**src/rtl/regfile_pkg.sv**
```systemverilog
`default_nettype none
// ---------------------------------------------------------------------------
// regfile_pkg : shared types and constants for the register-file writeback path
// Rev 1.0
// ---------------------------------------------------------------------------
package regfile_pkg;

   localparam int DWIDTH = 8;
   localparam int RWIDTH = 3;

   localparam logic [RWIDTH-1:0] C_R0_ADDR = '0;

   typedef struct packed {
      logic              valid;
      logic [RWIDTH-1:0] addr;
      logic [DWIDTH-1:0] data;
   } wb_req_t;

   typedef enum logic {
      GNT_A = 1'b0,
      GNT_B = 1'b1
   } gnt_e;

endpackage
`default_nettype wire

```
**src/rtl/rr_arb2.sv**
```systemverilog
`default_nettype none
// ---------------------------------------------------------------------------
// rr_arb2 : 2-way round-robin arbiter; req[0]=A, req[1]=B, gnt one-hot or zero
// Rev 1.0
// ---------------------------------------------------------------------------
module rr_arb2
   import regfile_pkg::*;
(
   input  logic       clk,
   input  logic       reset,
   input  logic [1:0] req,
   output logic [1:0] gnt
);

   gnt_e r_rr_last;
   logic [1:0] w_gnt;

   // On a tie the side that did not win last time takes the grant.
   always_comb begin
      w_gnt    = 2'b00;
      w_gnt[0] = !reset && req[0] && (!req[1] || (r_rr_last == GNT_B));
      w_gnt[1] = !reset && req[1] && (!req[0] || (r_rr_last == GNT_A));
   end

   always_ff @(posedge clk) begin
      if (reset) begin
         r_rr_last <= GNT_B;
      end else if (w_gnt[0]) begin
         r_rr_last <= GNT_A;
      end else if (w_gnt[1]) begin
         r_rr_last <= GNT_B;
      end
   end

   assign gnt = w_gnt;

endmodule
`default_nettype wire

```
**src/rtl/regfile_wb_arbiter.sv**
```systemverilog
`default_nettype none
// ---------------------------------------------------------------------------
// regfile_wb_arbiter : shares the register-file write port between ALU and load
// Rev 1.0
// ---------------------------------------------------------------------------
module regfile_wb_arbiter
   import regfile_pkg::*;
#(
   parameter int DWIDTH = regfile_pkg::DWIDTH,
   parameter int RWIDTH = regfile_pkg::RWIDTH,
   parameter int CWIDTH = 16
) (
   input  logic              clk,
   input  logic              reset,
   input  logic              a_valid,
   input  logic [RWIDTH-1:0] a_addr,
   input  logic [DWIDTH-1:0] a_data,
   output logic              a_ready,
   input  logic              b_valid,
   input  logic [RWIDTH-1:0] b_addr,
   input  logic [DWIDTH-1:0] b_data,
   output logic              b_ready,
   output logic              we3,
   output logic [RWIDTH-1:0] wa3,
   output logic [DWIDTH-1:0] wd3,
   output logic [CWIDTH-1:0] wr_count
);

   localparam logic [CWIDTH-1:0] C_CNT_MAX = '1;

   logic [1:0]        w_gnt;
   wb_req_t           w_sel;
   logic              r_we3;
   logic [RWIDTH-1:0] r_wa3;
   logic [DWIDTH-1:0] r_wd3;
   logic [CWIDTH-1:0] r_wr_count;

   rr_arb2 u_arb (
      .clk   (clk),
      .reset (reset),
      .req   ({b_valid, a_valid}),
      .gnt   (w_gnt)
   );

   always_comb begin
      w_sel = '0;
      if (w_gnt[0]) begin
         w_sel.valid = 1'b1;
         w_sel.addr  = a_addr;
         w_sel.data  = a_data;
      end else if (w_gnt[1]) begin
         w_sel.valid = 1'b1;
         w_sel.addr  = b_addr;
         w_sel.data  = b_data;
      end
   end

   always_ff @(posedge clk) begin
      if (reset) begin
         r_we3 <= 1'b0;
         r_wa3 <= '0;
         r_wd3 <= '0;
      end else begin
         r_we3 <= w_sel.valid && (w_sel.addr != C_R0_ADDR);
         if (w_sel.valid) begin
            r_wa3 <= w_sel.addr;
            r_wd3 <= w_sel.data;
         end
      end
   end

   always_ff @(posedge clk) begin
      if (reset) begin
         r_wr_count <= '0;
      end else if (r_we3 && (r_wr_count != C_CNT_MAX)) begin
         r_wr_count <= r_wr_count + 1'b1;
      end
   end

   assign a_ready  = w_gnt[0];
   assign b_ready  = w_gnt[1];
   // A write already sitting in the output register is dropped while reset is held.
   assign we3      = r_we3 && !reset;
   assign wa3      = r_wa3;
   assign wd3      = r_wd3;
   assign wr_count = r_wr_count;

endmodule
`default_nettype wire

```
**config.mk**
```make
export PLATFORM = asap7
export DESIGN_NAME = regfile_wb_arbiter
export DESIGN_NICKNAME = d
export VERILOG_FILES = /design/src/rtl/regfile_pkg.sv /design/src/rtl/rr_arb2.sv /design/src/rtl/regfile_wb_arbiter.sv
export SDC_FILE = /design/constraint.sdc
export NUM_CORES = 1
export LEC_CHECK = 0
export ABC_AREA = 1
export BUFFER_PORTS_ARGS = -buffer_cell BUFx2_ASAP7_75t_R
export CELL_PAD_IN_SITES_DETAIL_PLACEMENT = 0
export CELL_PAD_IN_SITES_GLOBAL_PLACEMENT = 1
export CORE_MARGIN = 1.5
export CORE_UTILIZATION = 27
export CORNER = TC
export DETAILED_ROUTE_END_ITERATION = 16
export PLACE_DENSITY_LB_ADDON = 0.1
export SLEW_MARGIN = 20
export SYNTH_ARGS = -nofsm -noshare
export SYNTH_HDL_FRONTEND = slang
export SYNTH_SLANG_ARGS = --single-unit
```
**constraint.sdc**
```tcl
# times in ps, capacitances in fF
create_clock -name clk -period 245 [get_ports clk]
set_input_delay 36.75 -clock clk [delete_from_list [all_inputs] [get_ports clk]]
set_output_delay 36.75 -clock clk [all_outputs]
set_load 3 [all_outputs]
```
# Yosys cells after proc, flatten, opt, wreduce, memory -nomap -nowiden
# Index checks and enable logic that the tools add are counted.
# classes
addsub	1
n_eq_ne	1
mux	4
bitwise_logic	1
reduce_logical	14
# op_table
operator	n
$mux 12	2
$add 16x1->16 const B	1
$ne 16x16->1 const B	1
$logic_and 1x1->1	7
$logic_not 1->1	3
$reduce_bool 3->1	1
$logic_or 1x1->1	2
$mux 1	2
$reduce_bool 2->1	1
$not 1->1	1
# word_totals
regBits	29
input_bits	26
output_inout_bits	30
wordCells	26

# Longest topological paths before layout
# Gate-level depths: netlist (run 1).
# depth
ltp_word	7
mapped_depth	8
mapped_depth_nobuf	7

# Cells and area by module
# Synthesis (run 1) repeated with hierarchy kept, for this count alone.
# hier_totals
cells_unflattened	210
hier_area_um2	25.209
# modules_own_cells
mod	n_inst	cells_per_inst	area_per_inst_um2
regfile_wb_arbiter	1	197	23.809
rr_arb2	1	13	1.400

# Worst setup path after synthesis (run 1)
# Ideal clock, no wire load.
# synth_timing
path_kind	reg2reg
start	register r_wr_count[0], in the netlist wr_count[0]
end	register r_wr_count[0], in the netlist wr_count[0]
arrival_ps	230.7
required_time_ps	224.5
path_slack_ps	-6.2
stages_incl_launch_ff	8
path_buffers	1
cell_sequence	DFFHQNx1 NOR2x2 NAND2x2 NOR3x2 AOI21x1 BUFx6f OAI21x1 NOR2x2
# synth_between
elab_chain_len	2
word_cells_on_any_way	3
# synth_lines
item	line_no	source
start, declared	regfile_wb_arbiter.sv:36	logic [CWIDTH-1:0] r_wr_count;
start signal, assigned	regfile_wb_arbiter.sv:76	r_wr_count <= r_wr_count + 1'b1;
branches (longest 2 deep; another with $add 16x1->16)	-	
# Several ways; the timed one is not identified.
# A chain may end at the register's enable or synchronous reset.

# Final worst setup path (run 1)
# layout_timing
start	register u_arb.r_rr_last
end	output a_ready
# layout_between
elab_chain_len	2
# layout_lines
item	line_no	source
start, declared	rr_arb2.sv:15	gnt_e r_rr_last;
start signal, assigned	rr_arb2.sv:27	r_rr_last <= GNT_B;
start signal, assigned	rr_arb2.sv:29	r_rr_last <= GNT_A;
start signal, assigned	rr_arb2.sv:31	r_rr_last <= GNT_B;
$logic_or 1x1->1	rr_arb2.sv:21	w_gnt[0] = !reset && req[0] && (!req[1] || (r_rr_last == GNT_B));
$logic_and 1x1->1	rr_arb2.sv:21	
end, declared	regfile_wb_arbiter.sv:18	output logic a_ready,
# Every way passes these cells.

==> impl_metrics.py, run 1 <==
metrics = {
    "run_status": {
        "status": "completed",
    },
    "worst_hold_path": {
        "hold_end": "wd3[6]",
        "hold_path.class": "in -> reg",
        "worstHoldStart": "a_data[6]",
        "hold_depth": 3,
    },
    "flow_run": {
        "cap_violations": 0,
    },
    "global_route": {
        "first_global_vias": 2019,
        "grt_max_degree": 15,
        "grt_use_total_pct": 4.37,
        "grt_pass1_wl_um": 915,
        "overflow": 0,
    },
    "worst_setup_path": {
        "cp.arrival_ps": 198,
        "timing.reg2reg.setup_slack_ps": 11,
        "r2r_end": "wr_count[8]",
        "start_kind": "flop",
        "reg2regPathDepth": 7,
        "reg2reg_from": "wr_count[4]",
        "worstPathRequired_ps": 208,
        "crit_start": "u_arb.r_rr_last",
        "critPathKind": "reg -> out",
        "cp-end-kind": "output port",
        "cp_max_fo": 3,
    },
    "cts": {
        "htree_num_levels": 2,
        "cts_tree": "done",
        "insertion_delay_ps": 50,
        "clock_sinks": 29,
        "numCtsBuffers": 5,
        "cts_max_path_buffers": 2,
        "clk_pin_slew_ps": 29,
        "cts-root-buf": "BUFx2",
    },
    "timing": {
        "finalSetupViolations": 0,
        "setup_slack_ps": 10.3,
        "max_freq_mhz": 4260,
        "rsz0062_at_grt": "false",
        "slew_viol_final": 0,
        "hold_slack_ps": 4.13,
        "slew_headroom_pct": 66.1,
        "hold_viol": 0,
        "fin_crit_ps": 235,
        "finalCritPeriodShare_pct": 95.8,
        "setup_tns_ps": 0,
        "tightest_slew_ps": 108,
        "skew_ps": 4.27,
    },
    "logic_synthesis": {
        "synth_fp_nets": 240,
        "ys_seq_area_share_pct": 32.8,
        "synth_area_leaders": "DFFHQNx1 (33%), AOI21x1 (12%), NAND2x1 (8.8%), NOR2x1 (8.8%), INVx1 (7.0%)",
        "synth_cells": 214,
        "synth_seq_cells": 29,
        "yosysMostFrequentCell": "INVx1",
        "synthTopCellsByCount": "INVx1 (41), DFFHQNx1 (29), AOI21x1 (26), NAND2x1 (26), NOR2x1 (26)",
        "synth_ff_type": "DFFHQNx1",
        "yosys.cell_types.count": 24,
        "yosysTopAreaCell": "DFFHQNx1",
        "async_flop_share_pct": 0,
        "ys_warn_count": 1,
        "netlist.area_leader.share_pct": 32.8,
        "netlist_area_um2": 25.8,
        "postSynthAreaPerCell_um2": 0.120,
    },
    "routing": {
        "detail_route.vias_per_cell": 5.15,
        "drt_wl_total_um": 575,
        "ant_nets": 0,
        "drt-pass1-iter-count": 2,
        "wl_per_cell_um": 1.52,
        "drt_iter0_markers": 17,
        "drcViolationCount": 0,
        "vias": 1953,
    },
    "power": {
        "irDropWorstVdd_mv": 2.52,
        "p_per_area_mw_per_mm2": 9730,
        "power.leakage_nw": 31.2,
        "power_mw": 0.348,
    },
    "floorplanning": {
        "die_w_um": 12.8,
        "start_util_pct": 28.1,
        "rows": 35,
        "fp.dieH_um": 12.8,
        "ios": 56,
        "coreArea_um2": 91.9,
        "die-area_um2": 163,
    },
    "placement": {
        "placed_cells": 355,
        "post-place-ws_ps": 1.15,
        "dpl_cell_area_um2": 33.3,
        "post-dp-hpwl_um": 472,
        "place_congestion": 0.513,
        "port_buffers": 55,
    },
    "cells_and_area": {
        "fin_util_pct": 38.9,
        "syn_to_final_growth_pct": 38.6,
        "stdcell_count": 379,
        "final_layout_size_suffix_gt1_share_pct": 39.8,
        "design_area_um2": 35.7,
        "insertedDiodeCount": 0,
        "nNetsFinal": 334,
    },
}
[worst max path at each step]
stage | to | slack, ps
finish | a_ready | 10
global route | wr_count[15] | 0.5
CTS | wr_count[4] | 2
detailed placement | wr_count[4] | 1
global placement | wr_count[5] | 5
floorplan | wr_count[0] | -4
[layout by cell type, fill, tap and decap left out, drive strengths merged]
cell type,n
XOR2,6
AOI211,1
OA21,1
NOR2,30
OR4,3
INV,42
NAND2,29
OAI21,9
OR3,3
NAND3,1
DFFHQN,29
AND3,1
NOR3,2
AOI21,26
BUF,101
AO21,11
AND2,5
AOI22,9
[registers in the layout, indices dropped and copies added (netlist names)]
signal           flops
wa3                  3
wd3                  8
wr_count            16
u_arb.r_rr_last      1
r_we3                1
[critical path: stages, from the launching register on]
cell	delay, ps
DFFHQNx1	61
AND2x4	26
NOR3x2	16
BUFx6f	23
BUFx3	20
[layer usage]
metal,vias to the layer above,global-route usage (%),part of all wire (%),wire length [um]
M1,859,-,-,-
M2,996,8.87,42,240
M3,73,8.76,47,272
M4,25,2.47,8.0,46
M5,0,1.24,2.8,16
M6,0,0,0,0
M7,-,0,0,0
[power breakdown]
group | switching, mW | leakage [nW] | total (mW) | internal [mW]
logic | 0.0473 | 23.7 | 0.0864 | 0.0391
clock network | 0.0499 | 1.02 | 0.109 | 0.0587
registers | 0.00553 | 6.47 | 0.153 | 0.147
[final cells by class]
| class | instances | area, um^2 |
|---|---|---|
| well taps | 70 | 2.04 |
| fillers | 525 | 56.1 |
| clock buffers | 8 | 0.846 |
| flip-flops and latches | 29 | 8.46 |
| multi-input cells | 137 | 15.1 |
| inverters | 42 | 1.85 |
| repair buffers | 93 | 7.48 |
[timing repair]
action                     4_1_cts  5_1_grt
setup buffers                    2        2
hold endpoints to repair         5        7
pin swaps                        0        2
gates resized for setup          3        3
hold buffers                     5        7
setup endpoints to repair        2       14
[kinds of logic (layout without fill, tap and decap cells)]
kind of cell / Yosys count / count (layout) / share of synthesized area, %
xor gates and xnor gates: 6 / 6 / 3.73
DFF: 29 / 29 / 32.8
buffers and inverters: 48 / 143 / 9.50
and+or+nand+nor: 74 / 74 / 28.2
AOI/OAI and AO/OA: 57 / 57 / 25.7
No activity file was read; power rests on OpenSTA's default activity.
==> run 2, diff against run 1 <==
--- a/config.mk
+++ b/config.mk
@@ -13,7 +13,7 @@
 export CORE_UTILIZATION = 27
 export CORNER = TC
 export DETAILED_ROUTE_END_ITERATION = 16
-export PLACE_DENSITY_LB_ADDON = 0.1
+export PLACE_DENSITY_LB_ADDON = 0.25
 export SLEW_MARGIN = 20
 export SYNTH_ARGS = -nofsm -noshare
 export SYNTH_HDL_FRONTEND = slang
==> run 2 against run 1 <==
Against the previous run:
- power is 8.8% lower
- via count up 3.0%
- worst hold slack lost 0.62 ps
- worst setup slack got worse by 2.4 ps
- global-route usage is essentially flat
- fmax shrank 1.0%
- sequential power barely moved
- utilization decreased by 0.67 points
- sequential cell count is the same
- wire length increased by 2.1%
- die area unchanged
- clock power down 26%
- largest power group unchanged
- highest routed layer unchanged
==> impl_metrics.py, run 2 (same netlist as run 1, synthesis figures left out) <==
metrics = {
    "floorplanning": {
        "fp.dieH_um": 12.8,
        "die-area_um2": 163,
        "start_util_pct": 28.1,
        "rows": 35,
        "ios": 56,
        "coreArea_um2": 91.9,
        "die_w_um": 12.8,
    },
    "placement": {
        "placed_cells": 355,
        "place_congestion": 0.535,
        "post-dp-hpwl_um": 463,
        "port_buffers": 55,
    },
    "global_route": {
        "grt_use_total_pct": 4.41,
        "first_global_vias": 1923,
        "overflow": 0,
        "grt_max_degree": 23,
        "grt_pass1_wl_um": 919,
    },
    "timing": {
        "rsz0062_at_grt": "true",
        "finalCritPeriodShare_pct": 96.8,
        "skew_ps": 4.25,
        "tightest_slew_ps": 110,
        "fin_crit_ps": 237,
        "slew_viol_final": 0,
        "hold_viol": 0,
        "max_freq_mhz": 4220,
        "finalSetupViolations": 0,
        "slew_headroom_pct": 65.6,
    },
    "worst_setup_path": {
        "path_buf_inv": 1,
        "cp_top_family": "simple AND/OR/NAND/NOR gates",
        "critPathKind": "reg -> reg",
        "cpMaxStageDelayCell": "DFFHQNx1",
        "slowest_delay_ps": 60,
        "worstPathRequired_ps": 282,
        "start_kind": "flop",
        "crit_start": "wr_count[2]",
        "path_cells": "NOR2x1 -> NAND2x2 -> NOR2x1 -> NAND2x1 -> AOI21x1 -> BUFx3 -> NAND2x1 -> AOI21x1",
        "cp-end-kind": "flop",
        "cp.arrival_ps": 274,
        "cp_max_fo": 5,
        "reg2reg_from": "wr_count[2]",
    },
    "cts": {
        "cts_tree": "done",
        "cts_max_path_buffers": 2,
        "numCtsBuffers": 5,
        "htree_num_levels": 2,
        "cts-root-buf": "BUFx2",
        "clk_pin_slew_ps": 29,
        "clock_sinks": 29,
        "insertion_delay_ps": 50,
    },
    "routing": {
        "drt_wl_total_um": 587,
        "drt_iter0_markers": 5,
        "vias": 2011,
        "ant_nets": 0,
        "drcViolationCount": 0,
        "wl_per_cell_um": 1.56,
        "detail_route.vias_per_cell": 5.35,
        "drt-pass1-iter-count": 2,
    },
    "power": {
        "power.leakage_nw": 30.5,
        "combPwrFrac_pct": 26.6,
        "p_sw_share_pct": 31.7,
        "p_int_mw": 0.217,
        "seq_power_share_pct": 48.1,
        "p_switching_mw": 0.101,
        "p_clk_share_pct": 25.3,
        "p_per_area_mw_per_mm2": 9030,
        "power_mw": 0.317,
        "irDropWorstVdd_mv": 1.97,
    },
    "cells_and_area": {
        "insertedDiodeCount": 0,
        "nNetsFinal": 332,
        "largest_reg_flops": 16,
        "n_fill_cell": 500,
        "stdcell_count": 376,
        "final_layout_size_suffix_gt1_share_pct": 39.5,
        "final_cell_mix": "BUFx2 (66), INVx1 (40), BUFx3 (29), DFFHQNx1 (29)",
        "syn_to_final_growth_pct": 36.3,
        "final_common_cell": "BUFx2",
    },
    "worst_hold_path": {
        "hold_path.class": "in -> reg",
        "worstHoldStart": "b_data[7]",
    },
    "flow_run": {
        "cap_violations": 0,
    },
    "run_status": {
        "status": "completed",
    },
}
-- run 2: changes by cell type in the layout (fill, tap and decap cells not counted) --
cell,before,now
AND2x4,1,0
BUFx10,2,0
BUFx6f,5,2
BUFx2,71,66
AND2x2,4,5
INVx1,41,40
BUFx4f,0,1
BUFx3,23,29
INVx2,1,2
-- run 2: path summary, 6_finish.rpt --
check	cells past startpoint	slack, ps	endpoint
min	3	4	wd3[7]
min reg2reg	2	65	wd3[7]
max reg2reg	8	8	wr_count[8]
max	8	8	wr_count[8]
-- run 2: final cells by class --
cell class,count,area (um^2),area share (%)
tap,70,2.04,5.81
inverter,42,1.87,5.31
clock buffer,7,0.554,1.58
sequential,29,8.46,24.1
multi-input combinational,137,15.0,42.7
timing repair buffer,91,7.20,20.5
-- run 2: power by group through the flow --
stage / clock [mW] / sequential, mW / combinational, mW
6_report: 0.0802 / 0.153 / 0.0844
5_1_grt: 0.0867 / 0.153 / 0.0894
4_1_cts: 0.0819 / 0.153 / 0.0811
3_5_place_dp: 0 / 0.158 / 0.0799
3_3_place_gp: 0 / 0.158 / 0.0799
2_1_floorplan: 0 / 0.159 / 0.0532
-- run 2: repair_timing --
| action | in CTS | in global routing |
|---|---|---|
| hold buffers | 0 | 5 |
| hold endpoints to repair | 0 | 5 |
| endpoints found under the setup margin | 2 | 9 |
| pin swaps | 1 | 3 |
| setup buffers | 2 | 7 |
| resized for setup | 0 | 2 |
-- run 2: worst register-to-register path: cells and delay by family (launching register included) --
kind / cells / stage delay, ps
DFF: 1 / 60
buffers and inverters: 1 / 32
and+or+nand+nor: 5 / 95
AOI/OAI and AO/OA: 2 / 38
-- run 2: through the flow --
step | utilization, % | TNS, ps | hold slack, ps | cell area [um^2] | worst slack (ps)
floorplan | - | -12.5 | 42.6 | 25.8 | -3.68
global placement | 36.2 | 0 | 61.1 | 33.3 | 11.2
detailed placement | 36.2 | 0 | 61.5 | 33.3 | 5.40
CTS | 37.0 | 0 | 1.10 | 34.0 | 3.37
global route | 38.2 | -11.8 | 0.178 | 35.1 | -4.42
finish | 38.2 | 0 | 3.51 | 35.1 | 7.89
-- run 2: layer usage --
layer / GRT usage [%] / routed length (um)
M5: 1.77 / 33
M6: 0 / 0
M3: 7.93 / 257
M4: 2.85 / 58
M7: 0 / 0
M2: 9.24 / 238
==> run 3, diff against run 2 <==
--- a/config.mk
+++ b/config.mk
@@ -14,6 +14,7 @@
 export CORNER = TC
 export DETAILED_ROUTE_END_ITERATION = 16
 export PLACE_DENSITY_LB_ADDON = 0.25
+export REMOVE_ABC_BUFFERS = 1
 export SLEW_MARGIN = 20
 export SYNTH_ARGS = -nofsm -noshare
 export SYNTH_HDL_FRONTEND = slang
==> constraint.sdc (replaced) <==
# times in ps, capacitances in fF
create_clock -name clk -period 245 [get_ports clk]
set_input_delay 12.25 -clock clk [delete_from_list [all_inputs] [get_ports clk]]
set_output_delay 12.25 -clock clk [all_outputs]
set_load 3 [all_outputs]
==> run 3 against run 2 <==
Against the previous run:
- highest routed layer unchanged
- largest power group unchanged
- largest cell class unchanged
- sequential share of layout area is 1.6 points lower
- worst hold slack better by 1.0 ps
- fmax is 0.29% higher
- cell count is 7.2% higher
- power is 25% higher
- critical path type unchanged
- combinational power is 9.6% higher
- via count is 5.9% higher
==> impl_metrics.py, run 3 (same netlist as run 1, synthesis figures left out) <==
metrics = {
    "routing": {
        "vias": 2129,
        "ant_nets": 0,
        "detail_route.vias_per_cell": 5.28,
        "drcViolationCount": 0,
        "drt_wl_total_um": 583,
        "drt-pass1-iter-count": 3,
        "drt_iter0_markers": 41,
        "wl_per_cell_um": 1.45,
    },
    "timing": {
        "slew_headroom_pct": 64.7,
        "skew_ps": 5.48,
        "rsz0062_at_grt": "false",
        "slew_viol_final": 0,
        "tightest_slew_ps": 113,
        "max_freq_mhz": 4230,
        "finalSetupViolations": 0,
        "finalCritPeriodShare_pct": 96.5,
        "hold_viol": 0,
        "fin_crit_ps": 236,
        "setup_slack_ps": 8.57,
    },
    "worst_setup_path": {
        "cp_max_fo": 9,
        "critPathKind": "reg -> reg",
        "reg2reg_from": "u_arb.r_rr_last",
        "cp.arrival_ps": 277,
        "timing.reg2reg.setup_slack_ps": 9,
        "worstPathRequired_ps": 286,
        "reg2regPathDepth": 8,
        "start_kind": "flop",
        "r2r_end": "wd3[1]",
        "cp-end-kind": "flop",
    },
    "cts": {
        "cts_max_path_buffers": 2,
        "numCtsBuffers": 5,
        "htree_num_levels": 2,
        "cts-root-buf": "BUFx2",
        "clk_pin_slew_ps": 34,
        "insertion_delay_ps": 53,
        "clock_sinks": 29,
        "cts_tree": "done",
    },
    "global_route": {
        "first_global_vias": 2142,
        "grt_pass1_wl_um": 970,
        "overflow": 0,
        "grt_use_total_pct": 4.62,
        "grt_max_degree": 15,
    },
    "worst_hold_path": {
        "hold_path.class": "in -> reg",
        "hold_end": "u_arb.r_rr_last",
        "hold_depth": 2,
        "worstHoldStart": "reset",
    },
    "run_status": {
        "status": "completed",
    },
    "cells_and_area": {
        "final_cell_mix": "BUFx2 (101), INVx1 (41), DFFHQNx1 (29)",
        "insertedDiodeCount": 0,
        "final_common_cell": "BUFx2",
        "fin_util_pct": 40.9,
        "design_area_um2": 37.5,
        "syn_to_final_growth_pct": 45.6,
        "final_layout_size_suffix_gt1_share_pct": 44.4,
        "stdcell_count": 403,
        "largest_reg_flops": 16,
        "nNetsFinal": 358,
    },
    "placement": {
        "post-dp-hpwl_um": 461,
        "dpl_cell_area_um2": 32.8,
        "post-place-ws_ps": 11.3,
        "placed_cells": 351,
        "place_congestion": 0.537,
        "port_buffers": 55,
    },
    "power": {
        "p_per_area_mw_per_mm2": 10500,
        "irDropWorstVdd_mv": 2.34,
        "power.leakage_nw": 32.8,
    },
    "floorplanning": {
        "fp.dieH_um": 12.8,
        "rows": 35,
        "ios": 56,
        "coreArea_um2": 91.9,
        "die-area_um2": 163,
        "start_util_pct": 28.1,
        "die_w_um": 12.8,
    },
    "flow_run": {
        "cap_violations": 0,
    },
}
## run 3: cell count changes in the layout (fill, tap and decap cells not counted)
| cell | previous run | this run |
|---|---|---|
| BUFx6f | 2 | 1 |
| BUFx3 | 29 | 19 |
| INVx2 | 2 | 1 |
| BUFx24 | 0 | 1 |
| BUFx10 | 0 | 2 |
| NAND2x1 | 26 | 25 |
| BUFx2 | 66 | 101 |
| NAND2x2 | 3 | 4 |
| INVx1 | 40 | 41 |
## run 3: per-stage QoR
stage	hold WS, ps	TNS, ps	total power [mW]
after floorplan	6.96	-500	0.206
after global placement	36.7	0	0.236
after detailed placement	36.9	0	0.236
after CTS	0.794	0	0.397
after global routing	3.47	0	0.407
final	4.52	0	0.395
## run 3: report_power, final
part / switching (mW) / internal [mW] / total (mW)
clock: 0.0550 / 0.0951 / 0.150
sequential: 0.00524 / 0.147 / 0.152
combinational: 0.0495 / 0.0430 / 0.0925
## run 3: cell type report
type	count	area (um^2)
Fill cell	514	54.3
Multi-Input combinational cell	137	15.1
Sequential cell	29	8.46
Timing Repair Buffer	117	8.92
Inverter	42	1.85
Tap cell	70	2.04
Clock buffer	8	1.21
## run 3: critical path: stages, from the launching register on
cell	delay, ps
DFFHQNx1	59
AND2x2	28
NOR3x2	19
NOR2x2	18
BUFx4f	29
AOI22x1	12
BUFx2	22
AOI21x1	11
BUFx2	21
## run 3: timing repair
item                       4_1_cts  5_1_grt
resized for setup                1        5
pin swaps                        1        2
gates cloned                     0        0
hold endpoints to repair        13        0
setup endpoints to repair        2        9
hold buffers                    41        0
setup buffers                    2        1
## run 3: worst max-delay path by stage
| stage | start | endpoint | slack [ps] |
|---|---|---|---|
| 6_report | u_arb.r_rr_last | wd3[1] | 9 |
| 5_1_grt | u_arb.r_rr_last | wd3[1] | 0.8 |
| 4_1_cts | u_arb.r_rr_last | a_ready | 1 |
| 3_5_place_dp | wr_count[3] | wr_count[9] | 11 |
| 3_3_place_gp | wr_count[1] | wr_count[9] | 14 |
| 2_1_floorplan | u_arb.r_rr_last | wa3[1] | -32 |
## run 3: routing by layer
| layer | track usage, % | wire (um) |
|---|---|---|
| M6 | 0 | 0 |
| M2 | 10.1 | 243 |
| M4 | 2.42 | 56 |
| M5 | 1.84 | 31 |
| M7 | 0 | 0 |
| M3 | 8.39 | 252 |
